File: config.mk
export PLATFORM = ihp-sg13g2
export DESIGN_NAME = irq_ctrl
export DESIGN_NICKNAME = d
export VERILOG_FILES = /design/src/rtl/irq_ctrl_pkg.sv /design/src/rtl/irq_sync_edge.sv /design/src/rtl/irq_ctrl.sv
export SDC_FILE = /design/constraint.sdc
export NUM_CORES = 1
export LEC_CHECK = 0
export BUFFER_PORTS_ARGS = -buffer_cell sg13g2_buf_1
export CORE_MARGIN = 20
export CORE_UTILIZATION = 53
export CTS_BUF_LIST = sg13g2_buf_4
export DETAILED_ROUTE_END_ITERATION = 12
export GPL_TIMING_DRIVEN = 0
export PLACE_DENSITY = 0.8
export SLEW_MARGIN = 20
export SYNTH_ARGS = -nofsm -noshare
export SYNTH_HDL_FRONTEND = slang
export SYNTH_SLANG_ARGS = --single-unit
File: constraint.sdc
create_clock -name clk -period 1.6 [get_ports clk]
set_clock_uncertainty 0.1 [all_clocks]
set_input_delay 0.08 -clock clk [delete_from_list [all_inputs] [get_ports clk]]
set_output_delay 0.08 -clock clk [all_outputs]
set_load 0.05 [all_outputs]
File: src/rtl/irq_ctrl_pkg.sv
// Shared register-map and FSM-state constants for the interrupt controller.
package irq_ctrl_pkg;

  localparam logic [1:0] IRQ_PENDING = 2'd0;
  localparam logic [1:0] IRQ_ENABLE  = 2'd1;
  localparam logic [1:0] IRQ_STATUS  = 2'd2;
  localparam logic [1:0] IRQ_EOI     = 2'd3;

  localparam logic [1:0] ST_IDLE    = 2'd0;
  localparam logic [1:0] ST_REQ     = 2'd1;
  localparam logic [1:0] ST_SERVICE = 2'd2;

  function automatic logic [31:0] status_word(input logic [1:0] st, input logic [4:0] vec);
    return {st, 25'b0, vec};
  endfunction

endpackage

File: src/rtl/irq_sync_edge.sv
// One interrupt line: SYNC_STAGES-deep synchroniser followed by a rising-edge detector.
// rise is combinational from the last sync stage, so a captured edge lands in pending SYNC_STAGES edges later.
module irq_sync_edge #(
  parameter int SYNC_STAGES = 2
) (
  input  logic clk,
  input  logic reset_n,
  input  logic irq_in,
  output logic rise
);

  logic [SYNC_STAGES-1:0] sync_q, sync_d;
  logic                   prev_q, prev_d;

  always_comb begin
    sync_d    = sync_q << 1;
    sync_d[0] = irq_in;
    prev_d    = sync_q[SYNC_STAGES-1];
  end

  always_ff @(posedge clk or negedge reset_n) begin
    if (!reset_n) begin
      sync_q <= '0;
      prev_q <= 1'b0;
    end else begin
      sync_q <= sync_d;
      prev_q <= prev_d;
    end
  end

  assign rise = sync_q[SYNC_STAGES-1] & ~prev_q;

endmodule

File: src/rtl/irq_ctrl.sv
// Memory-mapped interrupt controller: edge-latched pending bits, enable mask,
// lowest-index priority and a single in-service interrupt closed by EOI.
module irq_ctrl
  import irq_ctrl_pkg::*;
#(
  parameter int NIRQ        = 32,
  parameter int SYNC_STAGES = 2,
  parameter int VW          = (NIRQ > 1) ? $clog2(NIRQ) : 1
) (
  input  logic            clk,
  input  logic            reset_n,
  input  logic [NIRQ-1:0] irqs,
  input  logic            strobe,
  input  logic            rw,
  input  logic [1:0]      addr,
  input  logic [31:0]     d_in,
  output logic [31:0]     d_out,
  output logic            irq_req,
  output logic [VW-1:0]   irq_vec,
  input  logic            irq_ack
);

  logic [NIRQ-1:0] rise;
  logic [NIRQ-1:0] pending_q, pending_d;
  logic [NIRQ-1:0] enable_q, enable_d;
  logic [1:0]      state_q, state_d;
  logic [VW-1:0]   irq_vec_q, irq_vec_d;
  logic [31:0]     d_out_q, d_out_d;

  logic [NIRQ-1:0] cand, w1c, ack_clr;
  logic            cand_vld, ack_fire, wr, rd, still_posted;
  logic [VW-1:0]   cand_vec;

  for (genvar i = 0; i < NIRQ; i++) begin : g_line
    irq_sync_edge #(.SYNC_STAGES(SYNC_STAGES)) u_sync (
      .clk     (clk),
      .reset_n (reset_n),
      .irq_in  (irqs[i]),
      .rise    (rise[i])
    );
  end

  assign wr       = strobe & rw;
  assign rd       = strobe & ~rw;
  assign cand     = pending_q & enable_q;
  assign ack_fire = (state_q == ST_REQ) & irq_ack;

  // Descending scan so the lowest set index is the one left standing.
  always_comb begin
    cand_vld = 1'b0;
    cand_vec = '0;
    for (int i = NIRQ - 1; i >= 0; i--) begin
      if (cand[i]) begin
        cand_vld = 1'b1;
        cand_vec = VW'(i);
      end
    end
  end

  // New edges are OR-ed in after the clears so a same-cycle set always wins.
  always_comb begin
    w1c     = '0;
    ack_clr = '0;
    for (int i = 0; i < NIRQ; i++) begin
      ack_clr[i] = ack_fire && (irq_vec_q == VW'(i));
    end
    if (wr && addr == IRQ_PENDING) begin
      w1c = d_in[NIRQ-1:0];
    end
    pending_d = (pending_q & ~(w1c | ack_clr)) | rise;
    enable_d  = (wr && addr == IRQ_ENABLE) ? d_in[NIRQ-1:0] : enable_q;
  end

  // Withdrawal looks at next-cycle pending/enable so irq_req drops right after the offending write.
  assign still_posted = pending_d[irq_vec_q] & enable_d[irq_vec_q];

  always_comb begin
    state_d   = state_q;
    irq_vec_d = irq_vec_q;
    case (state_q)
      ST_IDLE: begin
        if (cand_vld) begin
          state_d   = ST_REQ;
          irq_vec_d = cand_vec;
        end
      end
      ST_REQ: begin
        if (irq_ack) begin
          state_d = ST_SERVICE;
        end else if (!still_posted) begin
          state_d   = ST_IDLE;
          irq_vec_d = '0;
        end
      end
      ST_SERVICE: begin
        if (wr && addr == IRQ_EOI) begin
          state_d   = ST_IDLE;
          irq_vec_d = '0;
        end
      end
      default: begin
        state_d   = ST_IDLE;
        irq_vec_d = '0;
      end
    endcase
  end

  always_comb begin
    d_out_d = d_out_q;
    if (rd) begin
      case (addr)
        IRQ_PENDING: d_out_d = 32'(pending_q);
        IRQ_ENABLE:  d_out_d = 32'(enable_q);
        IRQ_STATUS:  d_out_d = status_word(state_q, 5'(irq_vec_q));
        default:     d_out_d = '0;
      endcase
    end
  end

  always_ff @(posedge clk or negedge reset_n) begin
    if (!reset_n) begin
      pending_q <= '0;
      enable_q  <= '0;
      state_q   <= ST_IDLE;
      irq_vec_q <= '0;
      d_out_q   <= '0;
    end else begin
      pending_q <= pending_d;
      enable_q  <= enable_d;
      state_q   <= state_d;
      irq_vec_q <= irq_vec_d;
      d_out_q   <= d_out_d;
    end
  end

  assign irq_req = (state_q == ST_REQ);
  assign irq_vec = irq_vec_q;
  assign d_out   = d_out_q;

endmodule

==> flow_metrics.env, run 1 <==
export IMPL_crit_chain="buf_1 > buf_8 > buf_1 > nor2_2 > buf_8 > buf_8 > buf_1 > nand3_1 > nand3_1 > nand4_1 > nor4_2 > o21ai_1 > buf_2 > a221oi_1 > buf_2 > o21ai_1"
export IMPL_worst_path_largest_cell_delay_ns=0.20
export IMPL_yosys_cell_types_count=31
export IMPL_fin_util_pct=67.3
export IMPL_power_density_mw_per_mm2=619
export IMPL_final_common_cell="buf_1"
export IMPL_post_route_period_util_pct=126
export IMPL_final_cell_area_mm2=0.0207
export IMPL_start_util_pct=54.2
export IMPL_slew_viol_final=0
export IMPL_final_cell_mix="buf_1 (214), dfrbpq_1 (195), nand2_1 (116)"
export IMPL_globalplace_congestion=0.592
export IMPL_clkPwrFrac_pct=17.9
export IMPL_worst_r2r_startpoint="irq_vec[3]"
export IMPL_final_min_clock_period_ns=2.02
export IMPL_drive_gt1_share_pct=10.5
export IMPL_worstPathArrival_ns=2.17
export IMPL_cp_endpoint="irq_vec[2]"
export IMPL_ant_nets=0
export IMPL_area_growth_pct=24.2
export IMPL_cts_root_buf="buf_4"
export IMPL_path_max_fanout=8
export IMPL_cts_tree="built"
export IMPL_grt_overflow_total=0
export IMPL_p_switching_mw=3.12
export IMPL_crit_type="input pin to register"
export IMPL_slew_headroom_pct=86.8
export IMPL_synth_compound_gate_area_share_pct=11.1
export IMPL_clk_pin_slew_ns=0.05
export IMPL_violations="max-fanout violations, negative setup slack"
export IMPL_core_area_mm2=0.0307
export IMPL_num_vias=8299
export IMPL_routed_wl_metal4_um=4590
export IMPL_yosysWarnings=1
export IMPL_cts_sinks=199
export IMPL_worst_pin_slew_ns=0.331
export IMPL_clockBufferDepth=3
export IMPL_nets=1320
export IMPL_synth_ff_latch_count=199
export IMPL_grt_pass1_vias=7947
export IMPL_grt_setup_unrepaired="yes"
export IMPL_placementRows=46
export IMPL_p_leak_nw=776
export IMPL_ioPinCount=109
export IMPL_fmax_mhz=494
export IMPL_dr_wl_metal3_um=16300
export IMPL_hp_class="input pin to register"
export IMPL_maxUsedRoutingLayer="Metal5"
export IMPL_fin_cells=1254
export IMPL_hold_viol_final=0
export IMPL_pre_cts_slack_ns=-0.827
export IMPL_portBuffers=108
export IMPL_fillCellCount=1448
export IMPL_finalSetupTns_ns=-1.98
export IMPL_synth_simple_area_share_pct=21.7
export IMPL_placedCellCount=1095
export IMPL_clk_latency_ns=0.40
export IMPL_synth_cells=911
export IMPL_synth_mux_area_share_pct=4.11
export IMPL_drt_iter0_drc=708
export IMPL_p_sw_share_pct=24.4
export IMPL_grt_pass1_wl_um=58000
export IMPL_drc_errors=0
export IMPL_cp_slowest_cell="nand3_1"
export IMPL_routed_wl_um=39500
export IMPL_hpwlAfterDp_um=30400
export IMPL_seqPwrFrac_pct=58.5
export IMPL_taps=0
export IMPL_startpoint_type="input pin"
export IMPL_maxCapViolCount=0
export IMPL_hold_worst_slack_ns=0.0286
export IMPL_synth_area_mm2=0.0166
export IMPL_reg2reg_depth=14
export IMPL_die_h_um=217
export IMPL_ir_drop_uv=7020
export IMPL_cp_required_ns=1.75
export IMPL_dr_pass1_iters=5
export IMPL_synth_comb_area_leader="simple AND/OR/NAND/NOR gates"
export IMPL_drv_fanout=1
export IMPL_grt_max_degree=17
export IMPL_end_kind="register"
export IMPL_avgSynthCellArea_um2=18.3
export IMPL_die_x_um=217
export IMPL_wl_per_cell_um=31.5
export IMPL_status="finished, violations left"
export IMPL_layout_setup_ws_ns=-0.422
export IMPL_h_tree_depth=5
export IMPL_routedLengthmetal2_um=18400
export IMPL_synthXorXnorAreaFrac_pct=0
export IMPL_setup_viol=6
export IMPL_critPathLaunch="addr[0]"
export IMPL_viasPerCell=6.62
export IMPL_grt_use_total_pct=10.9
export IMPL_cts_made_buffers=49
export IMPL_p_int_mw=9.66
export IMPL_antenna_cells=0
export IMPL_rr_endpoint="irq_vec[2]"
export IMPL_p_total_mw=12.8
export IMPL_seq_area_frac_synth_pct=58.6
export IMPL_antenna_found_initial=0
export IMPL_reg2reg_slack_ns=-0.38
export IMPL_die_area_mm2=0.0472
export IMPL_placed_cell_area_mm2=0.0180
export IMPL_p_comb_share_pct=23.5
export IMPL_synth_net_count=982
worst max-delay path, delay by kind of cell:
| family | cells | cell delay [ns] |
|---|---|---|
| AOI/OAI and AO/OA | 3 | 0.38 |
| buffers and inverters | 8 | 0.93 |
| and+or+nand+nor | 5 | 0.74 |
worst min path at each step:
stage | from | endpoint | slack (ns) | depth (start not counted)
final | rw | enable_q[14] | 0.03 | 6
after global routing | irqs[11] | g_line[11].u_sync.sync_q[0] | 0.0006 | 2
after CTS | irqs[12] | g_line[12].u_sync.sync_q[0] | 0.02 | 2
after detailed placement | irqs[12] | g_line[12].u_sync.sync_q[0] | 0.06 | 1
after global placement | irqs[17] | g_line[17].u_sync.sync_q[0] | 0.06 | 1
after floorplan | irqs[0] | g_line[0].u_sync.sync_q[0] | 0.01 | 0
power by group through the flow:
stage	registers [mW]	logic [mW]	clock network [mW]
finish	7.49	3.01	2.29
global route	7.52	3.19	2.49
CTS	7.48	2.91	2.30
detailed placement	7.55	2.36	0
global placement	7.64	2.22	0
floorplan	7.70	1.35	0
per-layer routing:
layer,GRT usage (%),vias up
Metal2,26.6,3695
Metal5,0,-
Metal4,2.08,28
Metal1,-,4049
Metal3,16.1,527
Yosys cell counts:
| cell type | instances | share of area [%] |
|---|---|---|
| nor4_1 | 9 | 0.59 |
| nand2_1 | 116 | 5.1 |
| nand2b_1 | 47 | 2.6 |
| a21oi_1 | 60 | 3.3 |
| buf_8 | 7 | 0.99 |
| or4_1 | 2 | 0.17 |
| a21o_1 | 1 | 0.076 |
| nand3_1 | 88 | 4.8 |
| buf_16 | 1 | 0.27 |
| or2_1 | 17 | 0.93 |
| nor2_1 | 49 | 2.1 |
| dfrbpq_1 | 199 | 59 |
| and3_1 | 2 | 0.15 |
| buf_4 | 13 | 1.1 |
| nor2_2 | 1 | 0.065 |
| and2_1 | 35 | 1.9 |
| nor2b_1 | 12 | 0.65 |
| mux4_1 | 7 | 1.6 |
| mux2_1 | 23 | 2.5 |
| inv_1 | 7 | 0.23 |
| nor3_1 | 26 | 1.4 |
| nand2_2 | 1 | 0.065 |
| or3_1 | 2 | 0.15 |
| nand3b_1 | 2 | 0.15 |
| a221oi_1 | 6 | 0.52 |
| nand4_1 | 12 | 0.79 |
| a22oi_1 | 31 | 2.0 |
| buf_1 | 25 | 1.1 |
| o21ai_1 | 96 | 5.2 |
| buf_2 | 13 | 0.71 |
| nor4_2 | 1 | 0.13 |
flip-flops by register name, summed over array words and instances, names as in the netlist:
name                  count
pending_q                32
irq_vec                   5
d_out                    32
enable_q                 32
g_line.u_sync.prev_q     32
g_line.u_sync.sync_q     64
state_q                   2
cell families after synthesis:
family	count (synthesis)
buffers and inverters	66
flip-flops	199
AO/OA/AOI/OAI	194
multiplexers	30
AND/OR/NAND/NOR	422
final cells by class:
type	count	area (um^2)	area share [%]
inverters	7	38.1	0.184
plain buffers	57	802	3.88
clock buffers	49	711	3.44
clock inverters	7	38.1	0.184
flip-flops and latches	199	9760	47.2
repair buffers	289	3050	14.7
multi-input cells	646	6270	30.4
what timing repair did:
item                                   4_1_cts  5_1_grt
resized for setup                           58       10
endpoints found under the hold margin       98        4
setup endpoints to repair                    6       11
setup buffers                               25        4
pin swaps                                   19       13
hold buffers                                73        4
gates cloned                                 0        0
No activity file was read; power rests on OpenSTA's default activity.
==> run 2: changes to the inputs <==
- CORE_UTILIZATION: 53 -> 45
- HOLD_SLACK_MARGIN: unset -> 0.12
- MAX_ROUTING_LAYER: unset -> Metal4
- PLACE_DENSITY: 0.8 -> 0.69
==> flow_metrics.env, run 2 (synthesized netlist as in run 1, its figures left out) <==
export IMPL_taps=0
export IMPL_start_util_pct=45.8
export IMPL_startpoint_type="register"
export IMPL_routed_wl_metal4_um=3470
export IMPL_hp_class="input pin to async pin"
export IMPL_cts_tree="built"
export IMPL_largest_register_ffs=64
export IMPL_cts_root_buf="buf_4"
export IMPL_dr_pass1_iters=5
export IMPL_antenna_found_initial=0
export IMPL_hold_viol_final=0
export IMPL_nets=1429
export IMPL_reg2reg_slack_ns=-0.31
export IMPL_grt_max_degree=17
export IMPL_hpwlAfterDp_um=31600
export IMPL_fmax_mhz=523
export IMPL_cts_made_buffers=49
export IMPL_post_route_period_util_pct=119
export IMPL_setup_viol=6
export IMPL_rr_endpoint="irq_vec[1]"
export IMPL_path_max_fanout=8
export IMPL_antenna_cells=0
export IMPL_dr_wl_metal3_um=17700
export IMPL_fin_util_pct=62.0
export IMPL_crit_type="register to register"
export IMPL_ir_drop_uv=9120
export IMPL_layout_setup_ws_ns=-0.310
export IMPL_pre_cts_slack_ns=-0.841
export IMPL_end_kind="register"
export IMPL_final_common_cell="buf_1"
export IMPL_wl_per_cell_um=31.2
export IMPL_viasPerCell=6.31
export IMPL_die_x_um=232
export IMPL_fillCellCount=1853
export IMPL_p_leak_nw=1030
export IMPL_grt_pass1_wl_um=62600
export IMPL_status="finished, violations left"
export IMPL_globalplace_congestion=0.644
export IMPL_drv_fanout=1
export IMPL_worst_pin_slew_ns=0.391
export IMPL_placedCellCount=1093
export IMPL_fin_cells=1363
export IMPL_routed_wl_um=42600
export IMPL_core_area_mm2=0.0363
export IMPL_ioPinCount=109
export IMPL_clk_latency_ns=0.41
export IMPL_cp_required_ns=1.75
export IMPL_maxCapViolCount=0
export IMPL_final_min_clock_period_ns=1.91
export IMPL_grt_use_total_pct=14.2
export IMPL_violations="max-fanout violations, negative setup slack"
export IMPL_drt_iter0_drc=679
export IMPL_grt_pass1_vias=8616
export IMPL_final_cell_mix="buf_1 (222), dfrbpq_1 (195), dlygate4sd3_1 (174)"
export IMPL_ant_nets=0
export IMPL_grt_setup_unrepaired="yes"
export IMPL_cts_sinks=199
export IMPL_p_total_mw=13.0
export IMPL_clockBufferDepth=3
export IMPL_placementRows=50
export IMPL_power_density_mw_per_mm2=579
export IMPL_die_area_mm2=0.0540
export IMPL_portBuffers=108
export IMPL_slew_headroom_pct=84.4
export IMPL_reg2reg_depth=14
export IMPL_finalSetupTns_ns=-1.41
export IMPL_routedLengthmetal2_um=21400
export IMPL_maxUsedRoutingLayer="Metal4"
export IMPL_worst_r2r_startpoint="irq_vec[0]"
export IMPL_multi_input_area_mm2=0.00636
export IMPL_drive_gt1_share_pct=11.0
export IMPL_slew_viol_final=0
export IMPL_drc_errors=0
export IMPL_area_growth_pct=35.2
export IMPL_num_vias=8595
export IMPL_die_h_um=232
export IMPL_clk_pin_slew_ns=0.06
export IMPL_h_tree_depth=5
export IMPL_worstPathArrival_ns=2.06
export IMPL_top_register="g_line.u_sync.sync_q"
export IMPL_ff_latch_area_mm2=0.00976
export IMPL_grt_overflow_total=0
## run 2: layout make-up
cell class | count | share of cell area (%)
Sequential cell | 199 | 43.4
Multi-Input combinational cell | 646 | 28.3
Timing Repair Buffer | 400 | 21.3
Buffer | 55 | 3.61
Clock buffer | 49 | 3.16
Clock inverter | 7 | 0.169
Inverter | 7 | 0.169
## run 2: report_power, final
part	internal [mW]	switching (mW)
sequential	7.20	0.293
clock	1.14	1.16
combinational	1.54	1.70
## run 2: timing repair
item,CTS,global route
setup buffers,29,20
endpoints found under the hold margin,165,2
setup endpoints to repair,9,14
pin swaps,21,28
gates resized for setup,65,27
hold buffers,172,2
## run 2: worst max path at each step
stage / startpoint / endpoint / slack, ns
after floorplan: irq_vec[3] / irq_vec[0] / -0.01
after global placement: reset_n / d_out[4] / -3.32
after detailed placement: addr[1] / irq_vec[1] / -0.84
after CTS: irq_vec[3] / irq_vec[1] / -0.29
after global routing: irq_vec[0] / irq_vec[1] / -0.41
final: irq_vec[0] / irq_vec[1] / -0.31
## run 2: per-stage QoR
stage	hold WS, ns	area, um^2
after floorplan	0.0122	16700
after global placement	0.0642	17500
after detailed placement	0.0638	18000
after CTS	0.121	22200
after global routing	0.122	22500
final	0.118	22500
## run 2: critical path: stages, from the launching register on
cell and delay (ns):
dfrbpq_2 0.20, buf_8 0.09, or2_1 0.11, buf_8 0.10, buf_16 0.07, or2_1 0.09
buf_8 0.09, nor2_2 0.03, or4_1 0.17, nor4_2 0.16, o21ai_1 0.08, buf_4 0.10
a221oi_1 0.12, buf_2 0.14, o21ai_1 0.13
## run 2: metal layers
| metal | track usage (%) | vias to the layer above |
|---|---|---|
| Metal1 | - | 4261 |
| Metal2 | 25.6 | 3877 |
| Metal3 | 15.6 | 457 |
| Metal4 | 1.01 | 0 |
| Metal5 | - | - |
==> run 3: changes to the inputs <==
- CTS_BUF_LIST: sg13g2_buf_4 -> sg13g2_buf_4 sg13g2_buf_8
==> flow_metrics.env, run 3 (synthesized netlist as in run 1, its figures left out) <==
export IMPL_clockBufferDepth=3
export IMPL_clk_latency_ns=0.32
export IMPL_cp_num_buf_inv=4
export IMPL_p_leak_nw=1020
export IMPL_final_cell_area_mm2=0.0229
export IMPL_grt_setup_unrepaired="yes"
export IMPL_fin_cells=1363
export IMPL_top_register="g_line.u_sync.sync_q"
export IMPL_grt_util_metal2_pct=25.5
export IMPL_grt_pass1_wl_um=62900
export IMPL_violations="max-fanout violations, negative setup slack"
export IMPL_antenna_found_initial=0
export IMPL_core_area_mm2=0.0363
export IMPL_portBuffers=108
export IMPL_start_util_pct=45.8
export IMPL_largest_register_ffs=64
export IMPL_grt_max_degree=17
export IMPL_dr_pass1_iters=5
export IMPL_drt_iter0_drc=669
export IMPL_status="finished, violations left"
export IMPL_worst_pin_slew_ns=0.436
export IMPL_grt_pass1_vias=8652
export IMPL_drv_fanout=1
export IMPL_cts_root_buf="buf_8"
export IMPL_grt_overflow_total=0
export IMPL_crit_chain="buf_8 > buf_2 > nand4_1 > nor2_1 > nor4_2 > nand4_1 > nor3_1 > o21ai_1 > buf_2 > a221oi_1 > buf_2 > o21ai_1"
export IMPL_p_total_mw=14.4
export IMPL_worstPathArrival_ns=1.96
export IMPL_hpwlAfterDp_um=31600
export IMPL_area_growth_pct=37.8
export IMPL_path_max_fanout=7
export IMPL_cts_sinks=199
export IMPL_routedLengthmetal2_um=21400
export IMPL_metal4_usage_pct=1.27
export IMPL_num_vias=8596
export IMPL_viasPerCell=6.31
export IMPL_startpoint_type="register"
export IMPL_ant_nets=0
export IMPL_final_cell_mix="buf_1 (224), dfrbpq_1 (195), dlygate4sd3_1 (174)"
export IMPL_routed_wl_um=43000
export IMPL_slew_viol_final=0
export IMPL_wl_per_cell_um=31.5
export IMPL_worst_path_largest_cell_delay_ns=0.38
export IMPL_fin_util_pct=63.2
export IMPL_routed_wl_metal4_um=3680
export IMPL_busiest_layer="Metal2"
export IMPL_layout_setup_ws_ns=-0.329
export IMPL_final_common_cell="buf_1"
export IMPL_nets=1429
export IMPL_drive_gt1_share_pct=10.8
export IMPL_cpMostUsedCell="buf_2"
export IMPL_setup_viol=6
export IMPL_crit_family="simple AND/OR/NAND/NOR gates"
export IMPL_die_area_mm2=0.0540
export IMPL_drc_errors=0
export IMPL_placedCellCount=1093
export IMPL_post_route_period_util_pct=121
export IMPL_hp_class="input pin to register"
export IMPL_slew_headroom_pct=82.6
export IMPL_pre_cts_slack_ns=-0.841
export IMPL_fmax_mhz=518
export IMPL_cts_made_buffers=49
export IMPL_multi_input_area_mm2=0.00636
export IMPL_globalRoutemetal3Util_pct=15.7
export IMPL_h_tree_depth=5
export IMPL_placementRows=50
export IMPL_placed_cell_area_mm2=0.0180
export IMPL_globalplace_congestion=0.644
export IMPL_fillCellCount=1801
export IMPL_cp_required_ns=1.64
export IMPL_final_min_clock_period_ns=1.93
export IMPL_power_density_mw_per_mm2=627
export IMPL_crit_type="register to register"
export IMPL_cp_slowest_cell="nand4_1"
export IMPL_clk_pin_slew_ns=0.03
export IMPL_ir_drop_uv=11600
export IMPL_grt_use_total_pct=14.3
export IMPL_hold_viol_final=0
export IMPL_die_h_um=232
export IMPL_dr_wl_metal3_um=17900
export IMPL_end_kind="register"
export IMPL_ioPinCount=109
export IMPL_antenna_cells=0
export IMPL_ff_latch_area_mm2=0.00976
export IMPL_taps=0
export IMPL_die_x_um=232
export IMPL_cts_tree="built"
export IMPL_maxCapViolCount=0
-- run 3: changes by cell type in the layout (fill, tap and decap cells not counted), moves of 2 or more --
cell | before | now
buf_8 | 24 | 72
a21oi_2 | 1 | 3
buf_4 | 57 | 9
nor3_1 | 19 | 21
buf_1 | 222 | 224
nor3_2 | 7 | 5
a21oi_1 | 59 | 57
buf_2 | 21 | 19
-- run 3: metal layers --
| layer | vias up | part of all wire, % |
|---|---|---|
| Metal1 | 4256 | - |
| Metal2 | 3886 | 50 |
| Metal3 | 454 | 42 |
| Metal4 | 0 | 8.6 |
| Metal5 | - | 0 |
-- run 3: tightest hold or removal path: stages --
cell     delay, ns
buf_1         0.10
nand3_1       0.09
buf_1         0.08
nand2_1       0.06
o21ai_1       0.08
-- run 3: what timing repair did --
action                                 in CTS  in global routing
endpoints found under the hold margin     163                  2
setup buffers                              28                 21
resized for setup                          73                 20
hold buffers                              172                  2
setup endpoints to repair                   9                 14
cloned                                      0                  0
pin swaps                                  24                 24
-- run 3: final timing paths --
| kind | from | endpoint | slack [ns] | cells past startpoint |
|---|---|---|---|---|
| max reg2reg | irq_vec[0] | irq_vec[1] | -0.33 | 12 |
| min in group asynchronous | reset_n | g_line[31].u_sync.prev_q | 0.20 | 3 |
| max in group asynchronous | reset_n | g_line[2].u_sync.sync_q[0] | 0.62 | 5 |
| min | d_in[7] | pending_q[7] | 0.15 | 5 |
| max | irq_vec[0] | irq_vec[1] | -0.33 | 12 |
| min reg2reg | d_out[24] | d_out[24] | 0.18 | 2 |
-- run 3: metrics by stage --
step | hold slack (ns) | setup TNS, ns
floorplan | 0.0122 | -0.0613
global placement | 0.0642 | -646.43
detailed placement | 0.0638 | -6.62
CTS | 0.110 | -1.32
global route | 0.133 | -2.35
finish | 0.153 | -1.48
-- run 3: layout make-up --
cell class                      instances  share of cell area [%]
Multi-Input combinational cell        646                    27.7
Clock buffer                           49                    5.04
Inverter                                7                   0.166
Clock inverter                          7                   0.166
Sequential cell                       199                    42.5
Buffer                                 55                    3.54
Timing Repair Buffer                  400                    20.8
-- run 3: power breakdown --
part,switching (mW),internal (mW)
clock,1.39,2.26
combinational,1.70,1.52
sequential,0.297,7.22
